This run uses the ASAP7 PDK with modified .lib files. The gates' delay, capacitance and power values were changed, so the results differ from those of the original ASAP7. The other PDK files (.lef, .gds, wire RC) are unchanged.

<file path="src/rtl/ms_tick_stopwatch_if.sv">
// ----------------------------------------------------------------------------
// ms_tick_stopwatch_if
// Bundles the stopwatch control inputs and display outputs.
//   master : drives tick/start/stop/clear/lap, observes status and BCD value
//   slave  : the stopwatch itself
// Signals:
//   tick        1 ms pulse, one clk cycle wide
//   start/stop  run control, level sampled each clk
//   clear       zero count, lap snapshot and overflow
//   lap         lap toggle, rising edge detected inside the stopwatch
//   running     state is RUN
//   lap_active  displayed value is the frozen lap snapshot
//   overflow    sticky wrap flag
//   ms_bcd      3 BCD digits of milliseconds
//   sec_bcd     2 BCD digits of seconds
//   min_bcd     2 BCD digits of minutes
// ----------------------------------------------------------------------------
interface ms_tick_stopwatch_if;
    logic        tick;
    logic        start;
    logic        stop;
    logic        clear;
    logic        lap;
    logic        running;
    logic        lap_active;
    logic        overflow;
    logic [11:0] ms_bcd;
    logic [7:0]  sec_bcd;
    logic [7:0]  min_bcd;

    modport master (
        output tick, start, stop, clear, lap,
        input  running, lap_active, overflow, ms_bcd, sec_bcd, min_bcd
    );

    modport slave (
        input  tick, start, stop, clear, lap,
        output running, lap_active, overflow, ms_bcd, sec_bcd, min_bcd
    );
endinterface

</file>
<file path="src/rtl/ms_tick_stopwatch.sv">
// ----------------------------------------------------------------------------
// ms_tick_stopwatch
// Counts 1 ms tick pulses into a BCD mm:ss.mmm stopwatch with start/stop/clear
// control and a lap-freeze display.
// Ports:
//   clk    system clock, rising edge
//   reset  asynchronous, active-high reset
//   bus    ms_tick_stopwatch_if.slave (control inputs, status and BCD outputs)
// Parameter:
//   MAX_MIN  last minute value before MAX_MIN:59.999 wraps to 00:00.000 (1..99)
//
// state   | meaning
// IDLE    | cleared / never started, ticks ignored
// RUN     | ticks are counted
// PAUSED  | count held, start resumes
// ----------------------------------------------------------------------------
module ms_tick_stopwatch #(
    parameter int MAX_MIN = 59
) (
    input logic               clk,
    input logic               reset,
    ms_tick_stopwatch_if.slave bus
);

    localparam logic [1:0] S_IDLE   = 2'd0;
    localparam logic [1:0] S_RUN    = 2'd1;
    localparam logic [1:0] S_PAUSED = 2'd2;

    localparam logic [7:0] MIN_LAST = {4'(MAX_MIN / 10), 4'(MAX_MIN % 10)};

    logic [1:0]  r_state;
    logic [11:0] r_ms;
    logic [7:0]  r_sec;
    logic [7:0]  r_min;
    logic [11:0] r_snap_ms;
    logic [7:0]  r_snap_sec;
    logic [7:0]  r_snap_min;
    logic        r_lap_active;
    logic        r_overflow;
    logic        r_lap_d;

    logic        w_count;
    logic        w_lap_edge;
    logic        w_wrap;
    logic [11:0] w_ms_nxt;
    logic [7:0]  w_sec_nxt;
    logic [7:0]  w_min_nxt;

    function automatic logic [3:0] digit_inc(input logic [3:0] d);
        return (d == 4'd9) ? 4'd0 : d + 4'd1;
    endfunction

    function automatic logic [7:0] bcd2_inc(input logic [7:0] v);
        logic [7:0] r;
        r[3:0] = digit_inc(v[3:0]);
        r[7:4] = (v[3:0] == 4'd9) ? digit_inc(v[7:4]) : v[7:4];
        return r;
    endfunction

    assign w_count    = (r_state == S_RUN) && bus.tick && !bus.clear;
    assign w_lap_edge = bus.lap && !r_lap_d;

    // Digit-wise BCD carry chain so no binary intermediate ever reaches a register.
    always_comb begin
        w_ms_nxt  = r_ms;
        w_sec_nxt = r_sec;
        w_min_nxt = r_min;
        w_wrap    = 1'b0;
        if (w_count) begin
            w_ms_nxt[3:0] = digit_inc(r_ms[3:0]);
            if (r_ms[3:0] == 4'd9) begin
                w_ms_nxt[7:4] = digit_inc(r_ms[7:4]);
                if (r_ms[7:4] == 4'd9) begin
                    w_ms_nxt[11:8] = digit_inc(r_ms[11:8]);
                end
            end
            if (r_ms == 12'h999) begin
                if (r_sec == 8'h59) begin
                    w_sec_nxt = 8'h00;
                    if (r_min == MIN_LAST) begin
                        w_min_nxt = 8'h00;
                        w_wrap    = 1'b1;
                    end else begin
                        w_min_nxt = bcd2_inc(r_min);
                    end
                end else begin
                    w_sec_nxt = bcd2_inc(r_sec);
                end
            end
        end
    end

    always_ff @(posedge clk or posedge reset) begin
        if (reset) begin
            r_state      <= S_IDLE;
            r_ms         <= 12'h000;
            r_sec        <= 8'h00;
            r_min        <= 8'h00;
            r_snap_ms    <= 12'h000;
            r_snap_sec   <= 8'h00;
            r_snap_min   <= 8'h00;
            r_lap_active <= 1'b0;
            r_overflow   <= 1'b0;
            r_lap_d      <= 1'b0;
        end else begin
            r_lap_d <= bus.lap;
            if (bus.clear) begin
                r_state      <= S_IDLE;
                r_ms         <= 12'h000;
                r_sec        <= 8'h00;
                r_min        <= 8'h00;
                r_snap_ms    <= 12'h000;
                r_snap_sec   <= 8'h00;
                r_snap_min   <= 8'h00;
                r_lap_active <= 1'b0;
                r_overflow   <= 1'b0;
            end else begin
                r_ms  <= w_ms_nxt;
                r_sec <= w_sec_nxt;
                r_min <= w_min_nxt;
                if (w_wrap) begin
                    r_overflow <= 1'b1;
                end
                // Snapshot takes the post-increment value so a same-cycle tick is included.
                if (w_lap_edge && (r_state != S_IDLE)) begin
                    r_lap_active <= !r_lap_active;
                    if (!r_lap_active) begin
                        r_snap_ms  <= w_ms_nxt;
                        r_snap_sec <= w_sec_nxt;
                        r_snap_min <= w_min_nxt;
                    end
                end
                case (r_state)
                    S_IDLE:   if (bus.start && !bus.stop) r_state <= S_RUN;
                    S_RUN:    if (bus.stop) r_state <= S_PAUSED;
                    S_PAUSED: if (bus.start && !bus.stop) r_state <= S_RUN;
                    default:  r_state <= S_IDLE;
                endcase
            end
        end
    end

    assign bus.running    = (r_state == S_RUN);
    assign bus.lap_active = r_lap_active;
    assign bus.overflow   = r_overflow;
    assign bus.ms_bcd     = r_lap_active ? r_snap_ms  : r_ms;
    assign bus.sec_bcd    = r_lap_active ? r_snap_sec : r_sec;
    assign bus.min_bcd    = r_lap_active ? r_snap_min : r_min;

endmodule
</file>
<file path="src/flat_wrapper.sv">
// flat-port wrapper written by rule: the top's interface ports become plain ports
module ms_tick_stopwatch_flat 
#(
    parameter int MAX_MIN = 59
)
  (clk, reset, bus_tick, bus_start, bus_stop, bus_clear, bus_lap, bus_running, bus_lap_active, bus_overflow, bus_ms_bcd, bus_sec_bcd, bus_min_bcd);
  ms_tick_stopwatch_if bus_i ();
  input logic clk;
  input logic reset;
  input wire logic [$bits(bus_i.tick)-1:0] bus_tick;
  input wire logic [$bits(bus_i.start)-1:0] bus_start;
  input wire logic [$bits(bus_i.stop)-1:0] bus_stop;
  input wire logic [$bits(bus_i.clear)-1:0] bus_clear;
  input wire logic [$bits(bus_i.lap)-1:0] bus_lap;
  output wire logic [$bits(bus_i.running)-1:0] bus_running;
  output wire logic [$bits(bus_i.lap_active)-1:0] bus_lap_active;
  output wire logic [$bits(bus_i.overflow)-1:0] bus_overflow;
  output wire logic [$bits(bus_i.ms_bcd)-1:0] bus_ms_bcd;
  output wire logic [$bits(bus_i.sec_bcd)-1:0] bus_sec_bcd;
  output wire logic [$bits(bus_i.min_bcd)-1:0] bus_min_bcd;
  assign bus_i.tick = bus_tick;
  assign bus_i.start = bus_start;
  assign bus_i.stop = bus_stop;
  assign bus_i.clear = bus_clear;
  assign bus_i.lap = bus_lap;
  assign bus_running = bus_i.running;
  assign bus_lap_active = bus_i.lap_active;
  assign bus_overflow = bus_i.overflow;
  assign bus_ms_bcd = bus_i.ms_bcd;
  assign bus_sec_bcd = bus_i.sec_bcd;
  assign bus_min_bcd = bus_i.min_bcd;
  ms_tick_stopwatch #(.MAX_MIN(MAX_MIN)) u_core (.clk(clk), .reset(reset), .bus(bus_i));
endmodule
</file>
<file path="config.mk">
export PLATFORM = asap7
export DESIGN_NAME = ms_tick_stopwatch_flat
export DESIGN_NICKNAME = d
export VERILOG_FILES = /design/src/rtl/ms_tick_stopwatch_if.sv /design/src/rtl/ms_tick_stopwatch.sv /design/src/flat_wrapper.sv
export SDC_FILE = /design/constraint.sdc
export NUM_CORES = 1
export LEC_CHECK = 0
export BUFFER_PORTS_ARGS = -buffer_cell BUFx2_ASAP7_75t_R
export CAP_MARGIN = 20
export CORE_ASPECT_RATIO = 1.4
export CORE_MARGIN = 2
export CORE_UTILIZATION = 45
export CORNER = TC
export CTS_BUF_LIST = BUFx16f_ASAP7_75t_R
export CTS_CLUSTER_DIAMETER = 10
export DETAILED_ROUTE_END_ITERATION = 8
export PLACE_DENSITY = 0.63
export SYNTH_ARGS = -nofsm -noshare
export SYNTH_HDL_FRONTEND = slang
export SYNTH_SLANG_ARGS = --single-unit
export TC_NLDM_LIB_FILES = /design/modified/asap7sc7p5t_AO_RVT_TT_nldm_211120.lib /design/modified/asap7sc7p5t_INVBUF_RVT_TT_nldm_220122.lib /design/modified/asap7sc7p5t_OA_RVT_TT_nldm_211120.lib /design/modified/asap7sc7p5t_SIMPLE_RVT_TT_nldm_211120.lib /design/modified/asap7sc7p5t_SEQ_RVT_TT_nldm_220123.lib
export TNS_END_PERCENT = 50
</file>
<file path="constraint.sdc">
# times in ps, capacitances in fF
create_clock -name clk -period 360 [get_ports clk]
set_input_delay 18 -clock clk [delete_from_list [all_inputs] [get_ports clk]]
set_output_delay 18 -clock clk [all_outputs]
set_load 1 [all_outputs]
</file>
<file path="asap7_excerpts/config.mk">
# Some lines of asap7/config.mk
# The design's config.mk overrides what is set with ?=.
export DONT_USE_CELLS          = *x1p*_ASAP7* *xp*_ASAP7*
export DONT_USE_CELLS          += SDF* ICG*
export IO_PLACER_H             ?= M4
export IO_PLACER_V             ?= M5
export MIN_ROUTING_LAYER       ?= M2
export MIN_CLK_ROUTING_LAYER   ?= M4
export MAX_ROUTING_LAYER       ?= M7
</file>
<file path="asap7_excerpts/tech.lef">
# Some lines of asap7/lef/asap7_tech_1x_201209.lef
LAYER M1
  TYPE ROUTING ;
  DIRECTION VERTICAL ;
  PITCH 0.036 ;
  WIDTH 0.018 ;
END M1
LAYER M2
  TYPE ROUTING ;
  DIRECTION HORIZONTAL ;
  WIDTH 0.018 ;
  PITCH 0.045 0.036 ;
END M2
LAYER M3
  TYPE ROUTING ;
  DIRECTION VERTICAL ;
  PITCH 0.036 ;
  WIDTH 0.018 ;
END M3
LAYER M4
  TYPE ROUTING ;
  DIRECTION HORIZONTAL ;
  PITCH 0.048 ;
  WIDTH 0.024 ;
END M4
LAYER M5
  TYPE ROUTING ;
  DIRECTION VERTICAL ;
  PITCH 0.048 ;
  WIDTH 0.024 ;
END M5
LAYER M6
  TYPE ROUTING ;
  DIRECTION HORIZONTAL ;
  PITCH 0.064 ;
  WIDTH 0.032 ;
END M6
LAYER M7
  TYPE ROUTING ;
  DIRECTION VERTICAL ;
  PITCH 0.064 ;
  WIDTH 0.032 ;
  TYPE ROUTING ;
  DIRECTION VERTICAL ;
END M7
# Some lines of asap7/lef/asap7sc7p5t_28_R_1x_220121a.lef
SITE asap7sc7p5t
  CLASS CORE ;
  SIZE 0.054 BY 0.270 ;
END asap7sc7p5t
</file>
<file path="asap7_excerpts/setRC.tcl">
# Some lines of asap7/setRC.tcl
# Resistance in kohm and capacitance in fF, per um of wire. Final timing uses extracted values instead.
set_layer_rc -layer M2 -resistance 4.62311E-02 -capacitance 1.84542E-01
set_layer_rc -layer M3 -resistance 3.63251E-02 -capacitance 1.53955E-01
set_layer_rc -layer M4 -resistance 2.03083E-02 -capacitance 1.89434E-01
set_layer_rc -layer M5 -resistance 1.93005E-02 -capacitance 1.71593E-01
set_layer_rc -layer M6 -resistance 1.18619E-02 -capacitance 1.76146E-01
set_layer_rc -layer M7 -resistance 1.25311E-02 -capacitance 1.47030E-01
set_wire_rc -signal -resistance 3.23151E-02 -capacitance 1.73323E-01
set_wire_rc -clock -resistance 5.13971E-02 -capacitance 1.44549E-01
</file>
<file path="asap7_excerpts/modified/cells.lib">
/* modified .lib: these are not the original PDK's values */
/* Excerpt of the modified library that the flow read. Cells: for some kinds of gate, the type with
   the most total area after synthesis of the first run. Some cells of the worst setup path after
   layout of the first run are included. Delay tables are given for some arcs of that path, cut to
   the rows and columns near its slews and loads. Of an arc's conditions, only those that set its
   delay on the path are kept. The other tables are samples, cut to their first index points. All
   files have the units and conditions of the first. Other cells, attributes and tables are omitted.
   */
/* /design/modified/asap7sc7p5t_AO_RVT_TT_nldm_211120.lib (modified) */
library (asap7sc7p5t_AO_RVT_TT_nldm_211120) {
  delay_model : table_lookup;
  capacitive_load_unit (1,ff);
  leakage_power_unit : "1pW";
  time_unit : "1ps";
  voltage_unit : "1V";
  input_threshold_pct_fall : 50;
  input_threshold_pct_rise : 50;
  nom_voltage : 0.7;
  output_threshold_pct_fall : 50;
  output_threshold_pct_rise : 50;
  slew_lower_threshold_pct_fall : 10;
  slew_lower_threshold_pct_rise : 10;
  slew_upper_threshold_pct_fall : 90;
  slew_upper_threshold_pct_rise : 90;
  lu_table_template (delay_template_7x7_x1) {
    variable_1 : input_net_transition;
    variable_2 : total_output_net_capacitance;
  }
  cell (AO21x1_ASAP7_75t_R) {
    area : 0.08748;
    leakage_power () {
      value : 88.5731;
    }
    pin (Y) {
      direction : output;
      function : "(A1 * A2) + (B)";
      max_capacitance : 46.08;
    }
    pin (A1) {
      direction : input;
      capacitance : 0.561585;
      rise_capacitance : 0.561585;
      fall_capacitance : 0.552954;
    }
    pin (A2) {
      direction : input;
      capacitance : 0.57572;
      rise_capacitance : 0.57572;
      fall_capacitance : 0.575306;
    }
    pin (B) {
      direction : input;
      capacitance : 0.576444;
      rise_capacitance : 0.570155;
      fall_capacitance : 0.576444;
    }
  }
  cell (AOI221x1_ASAP7_75t_R) {
    area : 0.20412;
    pin (Y) {
      direction : output;
      function : "(!A1 * !B1 * !C) + (!A1 * !B2 * !C) + (!A2 * !B1 * !C) + (!A2 * !B2 * !C)";
      max_capacitance : 46.08;
      timing () {
        related_pin : "B2";
        timing_sense : negative_unate;
        timing_type : combinational;
        when : "(A1 * !A2 * B1 * !C)";
        cell_rise (delay_template_7x7_x1) {
          index_1 ("5, 10");
          index_2 ("0.72, 1.44");
          values ( \
            "12.1554, 15.9395", \
            "13.3922, 17.1909" \
          );
        }
      }
    }
    pin (A1) {
      direction : input;
      capacitance : 0.8911;
      rise_capacitance : 0.874226;
      fall_capacitance : 0.8911;
    }
    pin (A2) {
      direction : input;
      capacitance : 0.843817;
      rise_capacitance : 0.835055;
      fall_capacitance : 0.843817;
    }
    pin (B1) {
      direction : input;
      capacitance : 0.89078;
      rise_capacitance : 0.878213;
      fall_capacitance : 0.89078;
    }
    pin (B2) {
      direction : input;
      capacitance : 0.849516;
      rise_capacitance : 0.843249;
      fall_capacitance : 0.849516;
    }
    pin (C) {
      direction : input;
      capacitance : 0.877947;
      rise_capacitance : 0.877947;
      fall_capacitance : 0.877203;
    }
  }
}
/* /design/modified/asap7sc7p5t_INVBUF_RVT_TT_nldm_220122.lib (modified) */
library (asap7sc7p5t_INVBUF_RVT_TT_nldm_211120) {
  lu_table_template (delay_template_7x7_x1) {
    variable_1 : input_net_transition;
    variable_2 : total_output_net_capacitance;
  }
  cell (BUFx2_ASAP7_75t_R) {
    area : 0.0729;
    leakage_power () {
      value : 107.777;
    }
    pin (Y) {
      direction : output;
      function : "A";
      max_capacitance : 92.16;
    }
    pin (A) {
      direction : input;
      capacitance : 0.480851;
      rise_capacitance : 0.480851;
      fall_capacitance : 0.480807;
    }
  }
  cell (BUFx3_ASAP7_75t_R) {
    area : 0.08748;
    pin (Y) {
      direction : output;
      function : "A";
      max_capacitance : 92.16;
      timing () {
        related_pin : "A";
        timing_sense : positive_unate;
        timing_type : combinational;
        cell_fall (delay_template_7x7_x1) {
          index_1 ("10, 20, 40");
          index_2 ("2.88, 5.76");
          values ( \
            "25.5023, 30.1613", \
            "30.0531, 34.6863", \
            "37.8914, 42.6782" \
          );
        }
      }
    }
    pin (A) {
      direction : input;
      capacitance : 0.566631;
      rise_capacitance : 0.566631;
      fall_capacitance : 0.566609;
    }
  }
  cell (INVx1_ASAP7_75t_R) {
    area : 0.04374;
    leakage_power () {
      value : 41.4386;
    }
    pin (Y) {
      direction : output;
      function : "!A";
      max_capacitance : 46.08;
      timing () {
        related_pin : "A";
        timing_sense : negative_unate;
        timing_type : combinational;
        cell_rise (delay_template_7x7_x1) {
          index_1 ("5, 10, 20");
          index_2 ("0.72, 1.44");
          values ( \
            "8.21951, 11.7111", \
            "10.3522, 13.8229", \
            "13.7959, 18.1696" \
          );
        }
      }
    }
    pin (A) {
      direction : input;
      capacitance : 0.700519;
      rise_capacitance : 0.700519;
      fall_capacitance : 0.700201;
    }
  }
}
/* /design/modified/asap7sc7p5t_OA_RVT_TT_nldm_211120.lib (modified) */
library (asap7sc7p5t_OA_RVT_TT_nldm_211120) {
  lu_table_template (delay_template_7x7_x1) {
    variable_1 : input_net_transition;
    variable_2 : total_output_net_capacitance;
  }
  power_lut_template (power_template_7x7_x1) {
    variable_1 : input_transition_time;
    variable_2 : total_output_net_capacitance;
  }
  cell (OA21x2_ASAP7_75t_R) {
    area : 0.10206;
    leakage_power () {
      value : 158.262;
    }
    pin (Y) {
      direction : output;
      function : "(A1 * B) + (A2 * B)";
      max_capacitance : 92.16;
      internal_power () {
        related_pin : "B";
        when : "(!A1 * A2)";
        rise_power (power_template_7x7_x1) {
          index_1 ("5, 10, 20");
          index_2 ("1.44, 2.88");
          values ( \
            "0.140738, 0.147539", \
            "0.137738, 0.144334", \
            "0.134347, 0.137401" \
          );
        }
      }
    }
    pin (A1) {
      direction : input;
      capacitance : 0.54359;
      rise_capacitance : 0.536202;
      fall_capacitance : 0.54359;
    }
    pin (A2) {
      direction : input;
      capacitance : 0.573193;
      rise_capacitance : 0.572246;
      fall_capacitance : 0.573193;
    }
    pin (B) {
      direction : input;
      capacitance : 0.561201;
      rise_capacitance : 0.561201;
      fall_capacitance : 0.553809;
    }
  }
  cell (OA33x2_ASAP7_75t_R) {
    area : 0.1458;
    pin (Y) {
      direction : output;
      function : "(A1 * B1) + (A1 * B2) + (A1 * B3) + (A2 * B1) + (A2 * B2) + (A2 * B3) + (A3 * B1) + (A3 * B2) + (A3 * B3)";
      max_capacitance : 92.16;
      timing () {
        related_pin : "B1";
        timing_sense : positive_unate;
        timing_type : combinational;
        when : "(A1 * !A2 * !A3 * !B2 * !B3)";
        cell_fall (delay_template_7x7_x1) {
          index_1 ("10, 20, 40");
          index_2 ("1.44, 2.88");
          values ( \
            "36.8791, 41.3816", \
            "38.6348, 43.1306", \
            "42.1428, 46.629" \
          );
        }
      }
    }
    pin (A1) {
      direction : input;
      capacitance : 0.505438;
      rise_capacitance : 0.504369;
      fall_capacitance : 0.505438;
    }
    pin (A2) {
      direction : input;
      capacitance : 0.476113;
      rise_capacitance : 0.475949;
      fall_capacitance : 0.476113;
    }
    pin (A3) {
      direction : input;
      capacitance : 0.539432;
      rise_capacitance : 0.539432;
      fall_capacitance : 0.531478;
    }
    pin (B1) {
      direction : input;
      capacitance : 0.537885;
      rise_capacitance : 0.53136;
      fall_capacitance : 0.537885;
    }
    pin (B2) {
      direction : input;
      capacitance : 0.518887;
      rise_capacitance : 0.512664;
      fall_capacitance : 0.518887;
    }
    pin (B3) {
      direction : input;
      capacitance : 0.573367;
      rise_capacitance : 0.573367;
      fall_capacitance : 0.573356;
    }
  }
}
/* /design/modified/asap7sc7p5t_SIMPLE_RVT_TT_nldm_211120.lib (modified) */
library (asap7sc7p5t_SIMPLE_RVT_TT_nldm_211120) {
  lu_table_template (delay_template_7x7_x1) {
    variable_1 : input_net_transition;
    variable_2 : total_output_net_capacitance;
  }
  power_lut_template (power_template_7x7_x1) {
    variable_1 : input_transition_time;
    variable_2 : total_output_net_capacitance;
  }
  cell (AND2x2_ASAP7_75t_R) {
    area : 0.08748;
    leakage_power () {
      value : 140.799;
    }
    pin (Y) {
      direction : output;
      function : "(A * B)";
      max_capacitance : 92.16;
    }
    pin (A) {
      direction : input;
      capacitance : 0.396327;
      rise_capacitance : 0.396327;
      fall_capacitance : 0.385484;
    }
    pin (B) {
      direction : input;
      capacitance : 0.431584;
      rise_capacitance : 0.43134;
      fall_capacitance : 0.431584;
    }
  }
  cell (AND2x4_ASAP7_75t_R) {
    area : 0.1458;
    pin (Y) {
      direction : output;
      function : "(A * B)";
      max_capacitance : 184.32;
      timing () {
        related_pin : "B";
        timing_sense : positive_unate;
        timing_type : combinational;
        cell_fall (delay_template_7x7_x1) {
          index_1 ("10, 20");
          index_2 ("2.88, 5.76");
          values ( \
            "20.9508, 24.1694", \
            "24.7646, 27.9763" \
          );
        }
      }
    }
    pin (A) {
      direction : input;
      capacitance : 0.838712;
      rise_capacitance : 0.838712;
      fall_capacitance : 0.820115;
    }
    pin (B) {
      direction : input;
      capacitance : 0.808862;
      rise_capacitance : 0.808069;
      fall_capacitance : 0.808862;
    }
  }
  cell (NAND2x1_ASAP7_75t_R) {
    area : 0.08748;
    leakage_power () {
      value : 57.4784;
    }
    pin (Y) {
      direction : output;
      function : "(!A) + (!B)";
      max_capacitance : 46.08;
      timing () {
        related_pin : "A";
        timing_sense : negative_unate;
        timing_type : combinational;
        cell_rise (delay_template_7x7_x1) {
          index_1 ("5, 10");
          index_2 ("0.72, 1.44");
          values ( \
            "9.02808, 11.6069", \
            "10.5205, 13.184" \
          );
        }
      }
      internal_power () {
        related_pin : "B";
        rise_power (power_template_7x7_x1) {
          index_1 ("5, 10, 20");
          index_2 ("0.72, 1.44, 2.88");
          values ( \
            "0.224918, 0.233865, 0.241112", \
            "0.21607, 0.22308, 0.231188", \
            "0.207316, 0.21265, 0.220729" \
          );
        }
      }
    }
    pin (A) {
      direction : input;
      capacitance : 0.901067;
      rise_capacitance : 0.901067;
      fall_capacitance : 0.868114;
    }
    pin (B) {
      direction : input;
      capacitance : 0.901201;
      rise_capacitance : 0.899847;
      fall_capacitance : 0.901201;
    }
  }
  cell (NOR2x1_ASAP7_75t_R) {
    area : 0.08748;
    leakage_power () {
      value : 64.8296;
    }
    pin (Y) {
      direction : output;
      function : "(!A * !B)";
      max_capacitance : 46.08;
      timing () {
        related_pin : "A";
        timing_sense : negative_unate;
        timing_type : combinational;
        cell_rise (delay_template_7x7_x1) {
          index_1 ("5, 10, 20");
          index_2 ("0.72, 1.44");
          values ( \
            "7.97669, 10.388", \
            "9.26898, 11.6994", \
            "11.3208, 14.0251" \
          );
        }
      }
    }
    pin (A) {
      direction : input;
      capacitance : 0.831129;
      rise_capacitance : 0.799907;
      fall_capacitance : 0.831129;
    }
    pin (B) {
      direction : input;
      capacitance : 0.844259;
      rise_capacitance : 0.844259;
      fall_capacitance : 0.842209;
    }
  }
  cell (OR2x2_ASAP7_75t_R) {
    area : 0.08748;
    pin (Y) {
      direction : output;
      function : "(A) + (B)";
      max_capacitance : 92.16;
      timing () {
        related_pin : "A";
        timing_sense : positive_unate;
        timing_type : combinational;
        cell_fall (delay_template_7x7_x1) {
          index_1 ("20, 40");
          index_2 ("1.44, 2.88, 5.76");
          values ( \
            "33.8141, 38.0618, 45.1129", \
            "39.577, 43.8605, 50.9892" \
          );
        }
      }
    }
    pin (A) {
      direction : input;
      capacitance : 0.410441;
      rise_capacitance : 0.401321;
      fall_capacitance : 0.410441;
    }
    pin (B) {
      direction : input;
      capacitance : 0.421819;
      rise_capacitance : 0.421819;
      fall_capacitance : 0.420843;
    }
  }
  cell (OR3x1_ASAP7_75t_R) {
    area : 0.08748;
    leakage_power () {
      value : 62.2355;
    }
    pin (Y) {
      direction : output;
      function : "(A) + (B) + (C)";
      max_capacitance : 46.08;
    }
    pin (A) {
      direction : input;
      capacitance : 0.479122;
      rise_capacitance : 0.479122;
      fall_capacitance : 0.477424;
    }
    pin (B) {
      direction : input;
      capacitance : 0.44798;
      rise_capacitance : 0.438812;
      fall_capacitance : 0.44798;
    }
    pin (C) {
      direction : input;
      capacitance : 0.448212;
      rise_capacitance : 0.438188;
      fall_capacitance : 0.448212;
    }
  }
  cell (OR4x1_ASAP7_75t_R) {
    area : 0.10206;
    pin (Y) {
      direction : output;
      function : "(A) + (B) + (C) + (D)";
      max_capacitance : 46.08;
      timing () {
        related_pin : "A";
        timing_sense : positive_unate;
        timing_type : combinational;
        cell_fall (delay_template_7x7_x1) {
          index_1 ("20, 40, 80");
          index_2 ("1.44, 2.88");
          values ( \
            "48.3021, 56.4667", \
            "55.3747, 63.4755", \
            "66.3456, 74.9911" \
          );
        }
      }
    }
    pin (A) {
      direction : input;
      capacitance : 0.482902;
      rise_capacitance : 0.482902;
      fall_capacitance : 0.479923;
    }
    pin (B) {
      direction : input;
      capacitance : 0.447003;
      rise_capacitance : 0.43827;
      fall_capacitance : 0.447003;
    }
    pin (C) {
      direction : input;
      capacitance : 0.443699;
      rise_capacitance : 0.434993;
      fall_capacitance : 0.443699;
    }
    pin (D) {
      direction : input;
      capacitance : 0.459458;
      rise_capacitance : 0.449382;
      fall_capacitance : 0.459458;
    }
  }
  cell (TIEHIx1_ASAP7_75t_R) {
    area : 0.04374;
    leakage_power () {
      value : 0.42088;
    }
    pin (H) {
      direction : output;
      function : "1";
    }
  }
  cell (XNOR2x2_ASAP7_75t_R) {
    area : 0.16038;
    leakage_power () {
      value : 234.172;
    }
    pin (Y) {
      direction : output;
      function : "(A * B) + (!A * !B)";
      max_capacitance : 92.16;
      timing () {
        related_pin : "A";
        timing_sense : positive_unate;
        timing_type : combinational;
        when : "B";
        cell_rise (delay_template_7x7_x1) {
          index_1 ("5, 10");
          index_2 ("1.44, 2.88");
          values ( \
            "19.2159, 22.4589", \
            "20.2291, 23.4716" \
          );
        }
      }
    }
    pin (A) {
      direction : input;
      capacitance : 0.87539;
      rise_capacitance : 0.871554;
      fall_capacitance : 0.87539;
    }
    pin (B) {
      direction : input;
      capacitance : 0.846313;
      rise_capacitance : 0.846313;
      fall_capacitance : 0.752193;
    }
  }
}
/* /design/modified/asap7sc7p5t_SEQ_RVT_TT_nldm_220123.lib (modified) */
library (asap7sc7p5t_SEQ_RVT_TT_nldm_220123) {
  lu_table_template (delay_template_7x7) {
    variable_1 : input_net_transition;
    variable_2 : total_output_net_capacitance;
  }
  power_lut_template (passive_power_template_7x1) {
    variable_1 : input_transition_time;
  }
  cell (DFFASRHQNx1_ASAP7_75t_R) {
    area : 0.37908;
    leakage_power () {
      value : 135.621;
    }
    pin (QN) {
      direction : output;
      function : "IQN";
      max_capacitance : 46.08;
      timing () {
        related_pin : "CLK";
        timing_sense : non_unate;
        timing_type : rising_edge;
        cell_fall (delay_template_7x7) {
          index_1 ("10, 20");
          index_2 ("0.72, 1.44, 2.88");
          values ( \
            "59.9709, 66.4423, 76.5294", \
            "63.6976, 70.1708, 80.2599" \
          );
        }
      }
    }
    pin (CLK) {
      direction : input;
      capacitance : 0.41198;
      rise_capacitance : 0.41198;
      fall_capacitance : 0.410375;
      internal_power () {
        when : "(!D * !RESETN * !SETN * !QN)";
        rise_power (passive_power_template_7x1) {
          index_1 ("5, 10");
          values ( \
            "0.400521, 0.396162" \
          );
        }
      }
    }
    pin (D) {
      direction : input;
      capacitance : 0.499894;
      rise_capacitance : 0.499894;
      fall_capacitance : 0.497292;
    }
    pin (RESETN) {
      direction : input;
      capacitance : 0.658413;
      rise_capacitance : 0.658413;
      fall_capacitance : 0.656218;
    }
    pin (SETN) {
      direction : input;
      capacitance : 0.960711;
      rise_capacitance : 0.958744;
      fall_capacitance : 0.960711;
    }
    ff (IQN,IQNN) {
      clear : "!SETN";
      clocked_on : "CLK";
      next_state : "!D";
      preset : "!RESETN";
    }
  }
}
</file>
The following results are with the modified .lib, not the original.
---- The excerpt's cells in the synthesized netlist of the first run ----
cells by type
  cell type         count  area of all instances (um2)
  DFFASRHQNx1       61     23.124
  OA21x2            38     3.878
  NAND2x1           33     2.887
  BUFx2             28     2.041
  AO21x1            23     2.012
  OR3x1             23     2.012
  NOR2x1            22     1.925
  OR4x1             17     1.735
  AND2x2            18     1.575
  INVx1             34     1.487
  XNOR2x2           6      0.962
  OR2x2             5      0.437
  AOI221x1          1      0.204
  OA33x2            1      0.146
  BUFx3             1      0.087
  TIEHIx1           1      0.044
  other types (14)  77     9.215
  total             389    53.771

---- Worst setup path after layout of the first run, arc by arc ----
Loads are pin plus wire capacitance. Wire resistance can move a delay away from a plain table lookup.
launch
  path type ............................... register -> register
  launch clock arrival .................... 56.7 ps
arcs
  cell type    timing arc  transitions   wire delay to the input (ps)  input slew (ps)  fanout  output load (fF)  cell delay (ps)
  DFFASRHQNx1  CLK -> QN   rise -> fall  0.0                           11.2             2       1.10              63.8
  OR2x2        A -> Y      fall -> fall  0.1                           27.0             2       1.05              34.6
  OR5x1        D -> Y      fall -> fall  0.1                           12.3             3       1.77              65.0
  OR4x1        A -> Y      fall -> fall  0.1                           30.2             3       2.08              55.4
  BUFx3        A -> Y      fall -> fall  0.2                           30.0             6       4.35              36.2
  OA33x2       B1 -> Y     fall -> fall  0.2                           19.1             2       2.13              40.6
  AND2x4       B -> Y      fall -> fall  0.1                           18.8             1       0.97              22.2
  AOI221x1     B2 -> Y     fall -> rise  0.1                           9.0              1       0.58              12.4
at the end point
  data arrival time ....................... 387.8 ps
  required time ........................... 390.9 ps
  slack ................................... 3.1 ps

The following results are with the modified .lib, not the original.
==> metrics.md, run 1 <==
| Metric | Value |
|---|---|
| Share of cells above drive strength 1 | 0.346 |
| GPL Wtd Cong | 0.555 |
| DIE AREA | ~220 sq um |
| Pre-antenna DRT Iters | 4 |
| Via count | 4066 |
| CP Max Fanout | 6 |
| Number of global-route vias before repair | 3748 |
| Clock skew | ~4.0 ps |
| Slowest CP cell | OR5x1 |
| DRT M2 WL | 417 um |
| Critical path buffers and inverters | 1 |
| IO Count | 38 |
| Startpoint Class | flop |
| Worst-Margin Slew | approximately 170 ps |
| MaxCap Viol Count | 0 |
| Leak pwr | roughly 44 nW |
| Clock transition at path regs | 11 ps |
| Final Hold Fails | 0 |
| Crit-path leading delay family | simple AND/OR/NAND/NOR gates |
| Clock latency on the worst-skew pair | 58 ps |
| Initial drt markers | between 90 and 100 |
| Period utilisation layout | 0.991 |
| Antenna diode count | 0 |
| Hold Crit Class | input port to flop |
| Design Power | 438 uW |
| Final wirelength | around 1200 um |
| Die X | around 13 um |
| M4 wire length | ~73 um |
| Total CTS buffers | 9 |
| Root Driver | BUFx16f |
| GRT Util Overall | 0.0654 |
| TritonCTS clock tree | built |
| First-pass GRT wire length | 1900 um |
| Nets | 521 |
| Post-route ant nets | 0 |
| Status | finished clean |
| TritonCTS Sinks | 61 |
| Data required time of the worst path | 391 ps |
| Largest net degree at the start of global routing | 32 |
| Critical path class | flop to flop |
| DP Area | 63.2 sq um |
| Seq/Total Area, Yosys | 0.430 |
| M3 WL | 662 um |
| Max Slew Vio Count | 0 |
| Synth-to-Final Area Change | 24.6% |
| Max Fclk | 2800 MHz |
| Initial core utilization | 0.462 |
| CP max stage delay | 65 ps |
| Depth of the CTS H-tree | 3 |
| Finished layout cell area | ~67 sq um |
| Synth Area per Inst | 0.138 sq um |
| Area of the core | around 120 sq um |
| Crit path capture type | flop |
| # DRC | 0 |
| WL per Instance | 1.94 um |
| Synth Warn # | 1 |
| WP data arrival | 388 ps |
| Grt ovf | 0 |
| Mapped Area | ~54 sq um |
| Gate count of the mapped netlist | ~390 |
| Relative slew slack | 0.463 |
| RSZ-0062 raised after global routing | true |
| Cell variety after synth | 30 |
| I/O Buffers | 37 |
| Routed vias/inst | 6.65 |
| Commonest non-fill, non-tap cells in the layout | 61 x DFFASRHQNx1, 61 x TIEHIx1, 41 x BUFx2 |
| Crit path time final | 357 ps |
| Max Root-Sink Buffers | 2 |
| Fill cells | 654 |
| Die H | 16.9 um |
| Pwr/cell area | 6530 nW/um^2 |
| Seq cells post-synth | 61 |
| Post-DP HPWL | between 800 and 900 um |
| Crit-path cells | OR2x2, OR5x1, OR4x1, BUFx3, OA33x2, AND2x4, AOI221x1 |
| Placement Rows | 47 |
| Peak VDD IR | 0.00268 V |
| Final setup viols | 0 |
-- worst register-to-register path, stage delays in order (launching register included) --
cell and delay [ps]:
DFFASRHQNx1 64, OR2x2 35, OR5x1 65, OR4x1 56, BUFx3 36, OA33x2 41, AND2x4 22, AOI221x1 13
-- per-stage QoR --
| stage | TNS (ps) | instances | hold slack [ps] | utilization | setup WS, ps |
|---|---|---|---|---|---|
| global placement | 0 | 590 | 27.7 | 0.543 | 4.62 |
| finish | 0 | 611 | 6.43 | 0.575 | 3.07 |
| detailed placement | 0 | 590 | 27.8 | 0.543 | 0.758 |
| floorplan | -281 | 449 | 6.48 | - | -30.1 |
| CTS | 0 | 609 | 5.53 | 0.573 | 2.51 |
| global route | -22.9 | 611 | 6.77 | 0.575 | -9.93 |
-- final cells by class --
class / count / area [sq um] / share of cell area
flip-flops and latches: 61 / 23.1 / 0.345
tie cells: 61 / 2.67 / 0.0398
inverters: 34 / 1.53 / 0.0228
repair buffers: 84 / 6.93 / 0.103
well taps: 94 / 2.74 / 0.0409
clock inverters: 5 / 0.248 / 0.00370
clock buffers: 9 / 2.89 / 0.0431
multi-input cells: 263 / 26.9 / 0.401
-- path summary, 6_finish.rpt --
kind / start / to / slack (ps) / cells past startpoint
min in group asynchronous: reset / u_core.r_snap_min[6]$_DFFE_PP0P_ / 17 / 3
max: u_core.r_ms[0]$_DFF_PP0_ / u_core.r_snap_sec[3]$_DFFE_PP0P_ / 3 / 7
min reg2reg: u_core.r_snap_sec[7]$_DFFE_PP0P_ / u_core.r_snap_sec[7]$_DFFE_PP0P_ / 65 / 1
max reg2reg: u_core.r_ms[0]$_DFF_PP0_ / u_core.r_snap_sec[3]$_DFFE_PP0P_ / 3 / 7
min: bus_start / u_core.r_state[0]$_DFFE_PP0P_ / 6 / 4
max in group asynchronous: reset / u_core.r_snap_sec[2]$_DFFE_PP0P_ / 233 / 4
-- repair_timing --
item                                    in CTS  in global routing
hold endpoints to repair                    14                  0
resized for setup                            0                  3
hold buffers                                 4                  0
endpoints found under the setup margin       1                  9
pin swaps                                    1                  0
setup buffers                                1                  2
-- cell usage after synthesis --
cell type	instances	area share
AO32x1	1	0.0022
AOI211x1	1	0.0033
TIEHIx1	1	0.00081
OR2x2	5	0.0081
AO21x1	23	0.037
NOR3x1	3	0.0089
OR3x1	23	0.037
DFFASRHQNx1	61	0.43
OA211x2	6	0.013
BUFx2	28	0.038
OAI22x1	3	0.0081
AO221x1	1	0.0027
AND3x1	13	0.021
OA22x2	2	0.0054
AND2x2	18	0.029
NOR2x1	22	0.036
AOI221x1	1	0.0038
BUFx3	1	0.0016
AND5x1	1	0.0022
NAND2x1	33	0.054
XNOR2x2	6	0.018
OA21x2	38	0.072
AOI21x1	17	0.037
OR5x1	9	0.020
OR4x1	17	0.032
OAI21x1	14	0.030
XOR2x2	5	0.015
OA33x2	1	0.0027
BUFx6f	1	0.0027
INVx1	34	0.028
-- registers in the layout, summed over array words and instances, names as in the netlist --
signal,cells
u_core.r_ms,12
u_core.r_sec,8
u_core.bus.lap_active,1
u_core.r_lap_d,1
u_core.r_snap_ms,12
u_core.bus.overflow,1
u_core.r_snap_sec,8
u_core.r_min,8
u_core.r_state,2
u_core.r_snap_min,8
-- logic make-up after synthesis --
| group | Yosys count | share of synthesized area |
|---|---|---|
| xor gates and xnor gates | 11 | 0.0328 |
| and+or+nand+nor | 144 | 0.248 |
| AOI/OAI and AO/OA | 108 | 0.218 |
| DFF | 61 | 0.430 |
| other | 1 | 0.000813 |
| buffers and inverters | 64 | 0.0700 |
-- routing by layer --
metal / vias to the layer above / share of wire / track usage
M1: 1524 / - / -
M6: 0 / 0 / 0
M7: - / 0 / 0
M3: 203 / 0.56 / 0.149
M4: 34 / 0.061 / 0.0170
M5: 0 / 0.028 / 0.0196
M2: 2305 / 0.35 / 0.129
-- report_power, final --
group,switching [mW],leakage [nW],total (mW),internal [mW]
sequential,0.00172,4.06,0.173,0.171
clock,0.0825,3.78,0.228,0.146
combinational,0.0234,36.6,0.0362,0.0128
total,0.108,44.5,0.438,0.330
Note: power is estimated with default switching activity, not from simulation.
==> run 2, diff against run 1 <==
--- a/config.mk
+++ b/config.mk
@@ -15,6 +15,7 @@
 export CTS_CLUSTER_DIAMETER = 10
 export DETAILED_ROUTE_END_ITERATION = 8
 export PLACE_DENSITY = 0.63
+export SETUP_SLACK_MARGIN = 30.0
 export SYNTH_ARGS = -nofsm -noshare
 export SYNTH_HDL_FRONTEND = slang
 export SYNTH_SLANG_ARGS = --single-unit
The following results are with the modified .lib, not the original.
==> run 2 against run 1 <==
  * Combinational power grew 3%
  * Non-clock buffer count grew 7
  * Power grew 1.5%
  * Setup slack lost 1.9 ps
  * Critical path depth is the same
  * Maximum frequency shrank 0.53%
  * Final area grew 2.0%
  * Highest routed layer unchanged
==> metrics.md, run 2 (synthesized netlist as in run 1, its figures left out) <==
| Metric | Value |
|---|---|
| Status | finished clean (unchanged) |
| FF-to-FF setup slack | 1 ps (was 3 ps) |
| Clock skew | 4.30 ps (was 4.00 ps) |
| Clock latency on the worst-skew pair | 58 ps (about the same) |
| Global route hottest layer | M2 (was M3) |
| TritonCTS clock tree | built (unchanged) |
| Data required time of the worst path | 390 ps (was 391 ps) |
| Period utilisation layout | 0.997 (was 0.991) |
| Hold Crit Class | input port to flop (unchanged) |
| Dpl cells | 592 (was 590) |
| CP Max Fanout | 5 (was 6) |
| Worst-Margin Slew | 155 ps (was 172 ps) |
| M3 Resource Use GR | 0.144 (was 0.149) |
| Max Slew Vio Count | 0 (unchanged) |
| WP data arrival | 389 ps (was 388 ps) |
| Initial core utilization | 0.462 (unchanged) |
| Die X | 13.2 um (unchanged) |
| Fin cells | 620 (was 611) |
| Final wirelength | 1230 um (was 1190 um) |
| TritonCTS Sinks | 61 (unchanged) |
| Clock transition at path regs | 12 ps (was 11 ps) |
| Crit-path cells | OR2x2, OR5x1, OR4x1, BUFx3, OA33x2, AND2x4, AOI221x1 (unchanged) |
| Nets | 528 (was 521) |
| Critical path class | flop to flop (unchanged) |
| Reg2Reg Depth | 7 (unchanged) |
| GRT M4 Usage | 0.0184 (was 0.0170) |
| MaxCap Viol Count | 0 (unchanged) |
| GRT Util Overall | 0.0677 (was 0.0654) |
| M2 Track Usage GR | 0.144 (was 0.129) |
| Via count | 4106 (was 4066) |
| M4 wire length | 82 um (was 73 um) |
| First-pass GRT wire length | 1950 um (was 1900 um) |
| Number of global-route vias before repair | 3764 (was 3748) |
| Top flop regs | u_core.r_ms (12), u_core.r_snap_ms (12) (unchanged) |
| Final worst slack | 1.17 ps (was 3.07 ps) |
| Antenna diode count | 0 (unchanged) |
| Post-route ant nets | 0 (unchanged) |
| Max Fclk | 2790 MHz (was 2800 MHz) |
| Placement Rows | 47 (unchanged) |
| Leak pwr | 46.9 nW (was 44.5 nW) |
| Hold EP | u_core.r_state[0]$_DFFE_PP0P_ (unchanged) |
| Commonest non-fill, non-tap cells in the layout | 61 x DFFASRHQNx1, 61 x TIEHIx1, 42 x BUFx3 (was 61 x DFFASRHQNx1, 61 x TIEHIx1, 41 x BUFx2) |
| # DRC | 0 (unchanged) |
| Max Root-Sink Buffers | 2 (unchanged) |
| DRT M2 WL | 445 um (was 417 um) |
| Slowest CP cell | OR5x1 (unchanged) |
| Synth-to-Final Area Change | 27.1% (was 24.6%) |
| Relative slew slack | 0.514 (was 0.463) |
| Root Driver | BUFx16f (unchanged) |
| Reg2Reg Capture Point | u_core.r_snap_sec[3]$_DFFE_PP0P_ (unchanged) |
| IO Count | 38 (unchanged) |
| M3 WL | 660 um (was 662 um) |
| CP max stage delay | 65 ps (about the same) |
| Depth of the CTS H-tree | 3 (unchanged) |
| Total CTS buffers | 9 (unchanged) |
| Post-DP HPWL | 888 um (was 879 um) |
| Final hold slack | 4.13 ps (was 6.43 ps) |
| Startpoint Class | flop (unchanged) |
| Hold Crit Depth | 4 (unchanged) |
| Crit path capture type | flop (unchanged) |
| Final setup viols | 0 (unchanged) |
| DIE AREA | 224 sq um (unchanged) |
| Largest net degree at the start of global routing | 36 (was 32) |
| Pwr/cell area | 6500 nW/um^2 (was 6530 nW/um^2) |
| Fill cells | 639 (was 654) |
| Final Hold Fails | 0 (unchanged) |
| RSZ-0062 raised after global routing | true (unchanged) |
| Place WS | 0.735 ps (was 0.758 ps) |
| Area of the core | 116 sq um (unchanged) |
| Peak VDD IR | 0.00420 V (was 0.00268 V) |
| Pre-antenna DRT Iters | 3 (was 4) |
| Hold Crit Start | bus_start (unchanged) |
| Initial drt markers | 108 (was 94) |
| Routed vias/inst | 6.62 (was 6.65) |
| Crit path time final | 359 ps (was 357 ps) |
| WL per Instance | 1.98 um (was 1.94 um) |
| Die H | 16.9 um (unchanged) |
| GPL Wtd Cong | 0.547 (was 0.555) |
| Share of cells above drive strength 1 | 0.359 (was 0.346) |
| I/O Buffers | 37 (unchanged) |
| Grt ovf | 0 (unchanged) |
| FF-to-FF Start | u_core.r_ms[0]$_DFF_PP0_ (unchanged) |
==> run 2: power breakdown <==
part	total (mW)	internal (mW)	switching [mW]	leakage, nW
combinational	0.0373	0.0133	0.0240	39.0
sequential	0.173	0.171	0.00179	4.06
clock	0.234	0.147	0.0867	3.87
==> run 2: cell type report <==
cell class                      instances  area (sq um)  share of cell area
Clock inverter                          7         0.365             0.00533
Inverter                               34          1.53              0.0224
Tap cell                               94          2.74              0.0401
Multi-Input combinational cell        263          27.2               0.398
Tie cell                               61          2.67              0.0390
Timing Repair Buffer                   91          7.83               0.115
Clock buffer                            9          2.89              0.0422
Sequential cell                        61          23.1               0.338
==> run 2: worst max path at each step <==
| stage | from | end | slack [ps] | cells after the start |
|---|---|---|---|---|
| floorplan | u_core.r_ms[0]$_DFF_PP0_ | u_core.r_snap_min[7]$_DFFE_PP0P_ | -30 | 8 |
| global placement | u_core.r_ms[0]$_DFF_PP0_ | u_core.r_snap_sec[3]$_DFFE_PP0P_ | 5 | 7 |
| detailed placement | u_core.r_ms[0]$_DFF_PP0_ | u_core.r_snap_sec[3]$_DFFE_PP0P_ | 0.7 | 7 |
| CTS | u_core.r_ms[0]$_DFF_PP0_ | u_core.r_snap_sec[3]$_DFFE_PP0P_ | 1 | 7 |
| global route | u_core.r_ms[0]$_DFF_PP0_ | u_core.r_sec[3]$_DFF_PP0_ | -7 | 7 |
| finish | u_core.r_ms[0]$_DFF_PP0_ | u_core.r_snap_sec[3]$_DFFE_PP0P_ | 1 | 7 |
==> run 2: layer usage <==
| layer | vias to the layer above | share of wire |
|---|---|---|
| M1 | 1540 | - |
| M2 | 2351 | 0.36 |
| M3 | 181 | 0.54 |
| M4 | 34 | 0.067 |
| M5 | 0 | 0.034 |
| M6 | 0 | 0 |
| M7 | - | 0 |
==> run 2: critical path: cells and delay by family (launching register included) <==
kind / cells / cell delay (ps)
AO/OA/AOI/OAI: 2 / 51
buffers and inverters: 1 / 35
flip-flops: 1 / 64
AND/OR/NAND/NOR: 4 / 180
==> run 2: repair_timing <==
item / in CTS / in global routing
hold endpoints to repair: 14 / 0
setup buffers: 4 / 4
hold buffers: 4 / 0
pin swaps: 9 / 16
resized for setup: 3 / 8
setup endpoints to repair: 36 / 43
==> run 2: stage by stage <==
stage / util / instance area [sq um] / TNS (ps) / power, mW
4_1_cts: 0.580 / 67.6 / 0 / 0.446
6_report: 0.587 / 68.4 / 0 / 0.444
2_1_floorplan: - / 56.6 / -281 / 0.203
3_3_place_gp: 0.546 / 63.6 / 0 / 0.213
3_5_place_dp: 0.546 / 63.6 / 0 / 0.213
5_1_grt: 0.587 / 68.4 / -33.9 / 0.457
==> run 3, diff against run 2 <==
--- a/config.mk
+++ b/config.mk
@@ -8,7 +8,7 @@
 export BUFFER_PORTS_ARGS = -buffer_cell BUFx2_ASAP7_75t_R
 export CAP_MARGIN = 20
 export CORE_ASPECT_RATIO = 1.4
-export CORE_MARGIN = 2
+export CORE_MARGIN = 0.75
 export CORE_UTILIZATION = 45
 export CORNER = TC
 export CTS_BUF_LIST = BUFx16f_ASAP7_75t_R
==> constraint.sdc (replaced) <==
# times in ps, capacitances in fF
create_clock -name clk -period 330 [get_ports clk]
set_input_delay 16.5 -clock clk [delete_from_list [all_inputs] [get_ports clk]]
set_output_delay 16.5 -clock clk [all_outputs]
set_load 1 [all_outputs]
The following results are with the modified .lib, not the original.
==> run 3 against run 2 <==
  * The flow now finishes with violations (negative setup slack)
  * Final area increased by 1.4%
  * Critical path depth stayed put
  * Combinational power increased by 10%
  * Via count increased by 1.9%
  * First-iteration DRC count decreased by 18%
  * Sequential share of layout area decreased by 0.47 points
  * Wire length is 3.3% lower
  * Worst hold slack worse by 2.2 ps
  * Core utilization rose by 0.83 points
  * Power up 9.3%
  * Setup slack lost 34 ps
  * Register-to-register slack got worse by 34 ps
  * Critical endpoint is now u_core.r_sec[3]$_DFF_PP0_
  * Largest power group unchanged
==> metrics.md, run 3 (synthesized netlist as in run 1, its figures left out) <==
| Metric | Value |
|---|---|
| Status | finished, violations left (was finished clean) |
| Failing checks | negative setup slack |
| Antenna diode count | 0 (unchanged) |
| Routed vias/inst | 6.62 (about the same) |
| Clock skew | 3.97 ps (was 4.30 ps) |
| First-pass GRT wire length | 1910 um (was 1950 um) |
| GRT Util Overall | 0.0981 (was 0.0677) |
| P_int | 362 uW (was 332 uW) |
| Leak pwr | 48.3 nW (was 46.9 nW) |
| TritonCTS Sinks | 61 (unchanged) |
| DIE AREA | 155 sq um (was 224 sq um) |
| Reg2Reg Depth | 7 (unchanged) |
| Final Util | 0.595 (was 0.587) |
| Period utilisation layout | 1.10 (was 0.997) |
| Final hold slack | 1.95 ps (was 4.13 ps) |
| Initial core utilization | 0.462 (unchanged) |
| Nets | 540 (was 528) |
| Clock power frac | 0.527 (about the same) |
| Final wirelength | 1190 um (was 1230 um) |
| DP Area | 64.8 sq um (was 63.6 sq um) |
| RSZ-0062 raised after global routing | true (unchanged) |
| Hold Crit Class | input port to flop (unchanged) |
| Total CTS buffers | 9 (unchanged) |
| Largest net degree at the start of global routing | 37 (was 36) |
| Final Hold Fails | 0 (unchanged) |
| Max Slew Vio Count | 0 (unchanged) |
| WL per Instance | 1.88 um (was 1.98 um) |
| I/O Buffers | 37 (unchanged) |
| WP data arrival | 393 ps (was 389 ps) |
| Pre-antenna DRT Iters | 4 (was 3) |
| Grt ovf | 0 (unchanged) |
| Commonest non-fill, non-tap cells in the layout | 61 x DFFASRHQNx1, 61 x TIEHIx1, 56 x BUFx3 (was 61 x DFFASRHQNx1, 61 x TIEHIx1, 42 x BUFx3) |
| Final setup viols | 31 (was 0) |
| MaxCap Viol Count | 0 (unchanged) |
| Startpoint Class | flop (unchanged) |
| Max Fclk | 2760 MHz (was 2790 MHz) |
| Relative slew slack | 0.582 (was 0.514) |
| Area of the multi-input gates | 27.3 sq um (was 27.2 sq um) |
| Max Root-Sink Buffers | 2 (unchanged) |
| Combinational fraction of design power | 0.085 (was 0.084) |
| Pwr/cell area | 7010 nW/um^2 (was 6500 nW/um^2) |
| Via count | 4183 (was 4106) |
| Die H | 14.4 um (was 16.9 um) |
| Fill cells | 687 (was 639) |
| Synth-to-Final Area Change | 28.9% (was 27.1%) |
| Worst-Margin Slew | 134 ps (was 155 ps) |
| Hold Crit Depth | 4 (unchanged) |
| GPL Wtd Cong | 0.559 (was 0.547) |
| Setup TNS | -444 ps (was 0 ps) |
| Top flop regs | u_core.r_ms (12), u_core.r_snap_ms (12) (unchanged) |
| Initial drt markers | 89 (was 108) |
| Die X | 10.7 um (was 13.2 um) |
| Depth of the CTS H-tree | 3 (unchanged) |
| Root Driver | BUFx16f (unchanged) |
| Flop pwr share | 0.388 (was 0.389) |
| Sequential cell area | 23.1 sq um (unchanged) |
| TritonCTS clock tree | built (unchanged) |
| Post-route ant nets | 0 (unchanged) |
| # DRC | 0 (unchanged) |
| Placement Rows | 47 (unchanged) |
| CP Max Fanout | 6 (was 5) |
| Sw Ratio | 0.254 (was 0.253) |
| Crit path capture type | flop (unchanged) |
| Clock latency on the worst-skew pair | 57 ps (was 58 ps) |
| IO Count | 38 (unchanged) |
| Critical path class | flop to flop (unchanged) |
| Switch Pwr | 123 uW (was 112 uW) |
| Number of global-route vias before repair | 3966 (was 3764) |
| Area of the core | 116 sq um (unchanged) |
| Clock transition at path regs | 12 ps (about the same) |
| Crit path time final | 362 ps (was 359 ps) |
| Post-DP HPWL | 867 um (was 888 um) |
| Data required time of the worst path | 361 ps (was 390 ps) |
| Share of cells above drive strength 1 | 0.377 (was 0.359) |
| Final worst slack | -32.4 ps (was 1.17 ps) |
| Finished layout cell area | 69.3 sq um (was 68.4 sq um) |
| Design Power | 486 uW (was 444 uW) |
| Peak VDD IR | 0.00264 V (was 0.00420 V) |
-- run 3: cell types whose count changed in the layout (fill, tap and decap cells not counted) --
cell / before / now
BUFx6f: 8 / 5
NOR3x2: 0 / 1
INVx1: 34 / 33
INVx2: 7 / 8
BUFx4f: 0 / 1
BUFx3: 42 / 56
NOR3x1: 3 / 2
OR2x2: 4 / 5
OR2x6: 1 / 0
-- run 3: path summary, 6_finish.rpt --
| check | slack [ps] | endpoint | from |
|---|---|---|---|
| min | 2 | u_core.r_state[0]$_DFFE_PP0P_ | bus_start |
| min reg2reg | 63 | u_core.bus.overflow$_DFFE_PP0P_ | u_core.bus.overflow$_DFFE_PP0P_ |
| min in group asynchronous | 10 | u_core.r_snap_min[5]$_DFFE_PP0P_ | reset |
| max in group asynchronous | 212 | u_core.r_snap_ms[2]$_DFFE_PP0P_ | reset |
| max | -32 | u_core.r_sec[3]$_DFF_PP0_ | u_core.r_ms[0]$_DFF_PP0_ |
| max reg2reg | -32 | u_core.r_sec[3]$_DFF_PP0_ | u_core.r_ms[0]$_DFF_PP0_ |
-- run 3: metrics by stage --
stage / worst slack [ps] / cells
after floorplan: -60.1 / 449
after global placement: -28.2 / 606
after detailed placement: -31.4 / 606
after CTS: -29.6 / 630
after global routing: -38.5 / 632
final: -32.4 / 632
-- run 3: layer usage --
layer	GRT usage	share of wire	vias up	wire length, um
M7	0	0	-	0
M5	0.0365	0.032	0	38
M1	-	-	1563	-
M2	0.207	0.36	2382	423
M4	0.0168	0.067	34	80
M3	0.215	0.54	204	647
M6	0	0	0	0
-- run 3: power by group through the flow --
stage	sequential, mW	combinational, mW	clock (mW)
6_report	0.189	0.0411	0.256
3_3_place_gp	0.193	0.0396	0
4_1_cts	0.189	0.0411	0.257
3_5_place_dp	0.193	0.0398	0
5_1_grt	0.189	0.0439	0.267
2_1_floorplan	0.192	0.0289	0
-- run 3: timing repair --
action	4_1_cts	5_1_grt
setup buffers	4	2
resized for setup	3	4
endpoints found under the setup margin	70	56
gates cloned	0	0
hold buffers	4	0
pin swaps	24	16
hold endpoints to repair	28	0
-- run 3: final cells by class --
type	count	share of cell area
multi-input cells	263	0.393
flip-flops and latches	61	0.334
repair buffers	103	0.126
clock buffers	9	0.0416
well taps	94	0.0395
tie cells	61	0.0385
inverters	34	0.0223
clock inverters	7	0.00526
-- run 3: worst max-delay path, cell delays in order, from the launching register on --
cell         delay [ps]
DFFASRHQNx1          63
OR2x2                34
OR5x1                65
OR4x1                61
BUFx3                38
OA33x2               38
BUFx3                25
AOI21x1              10
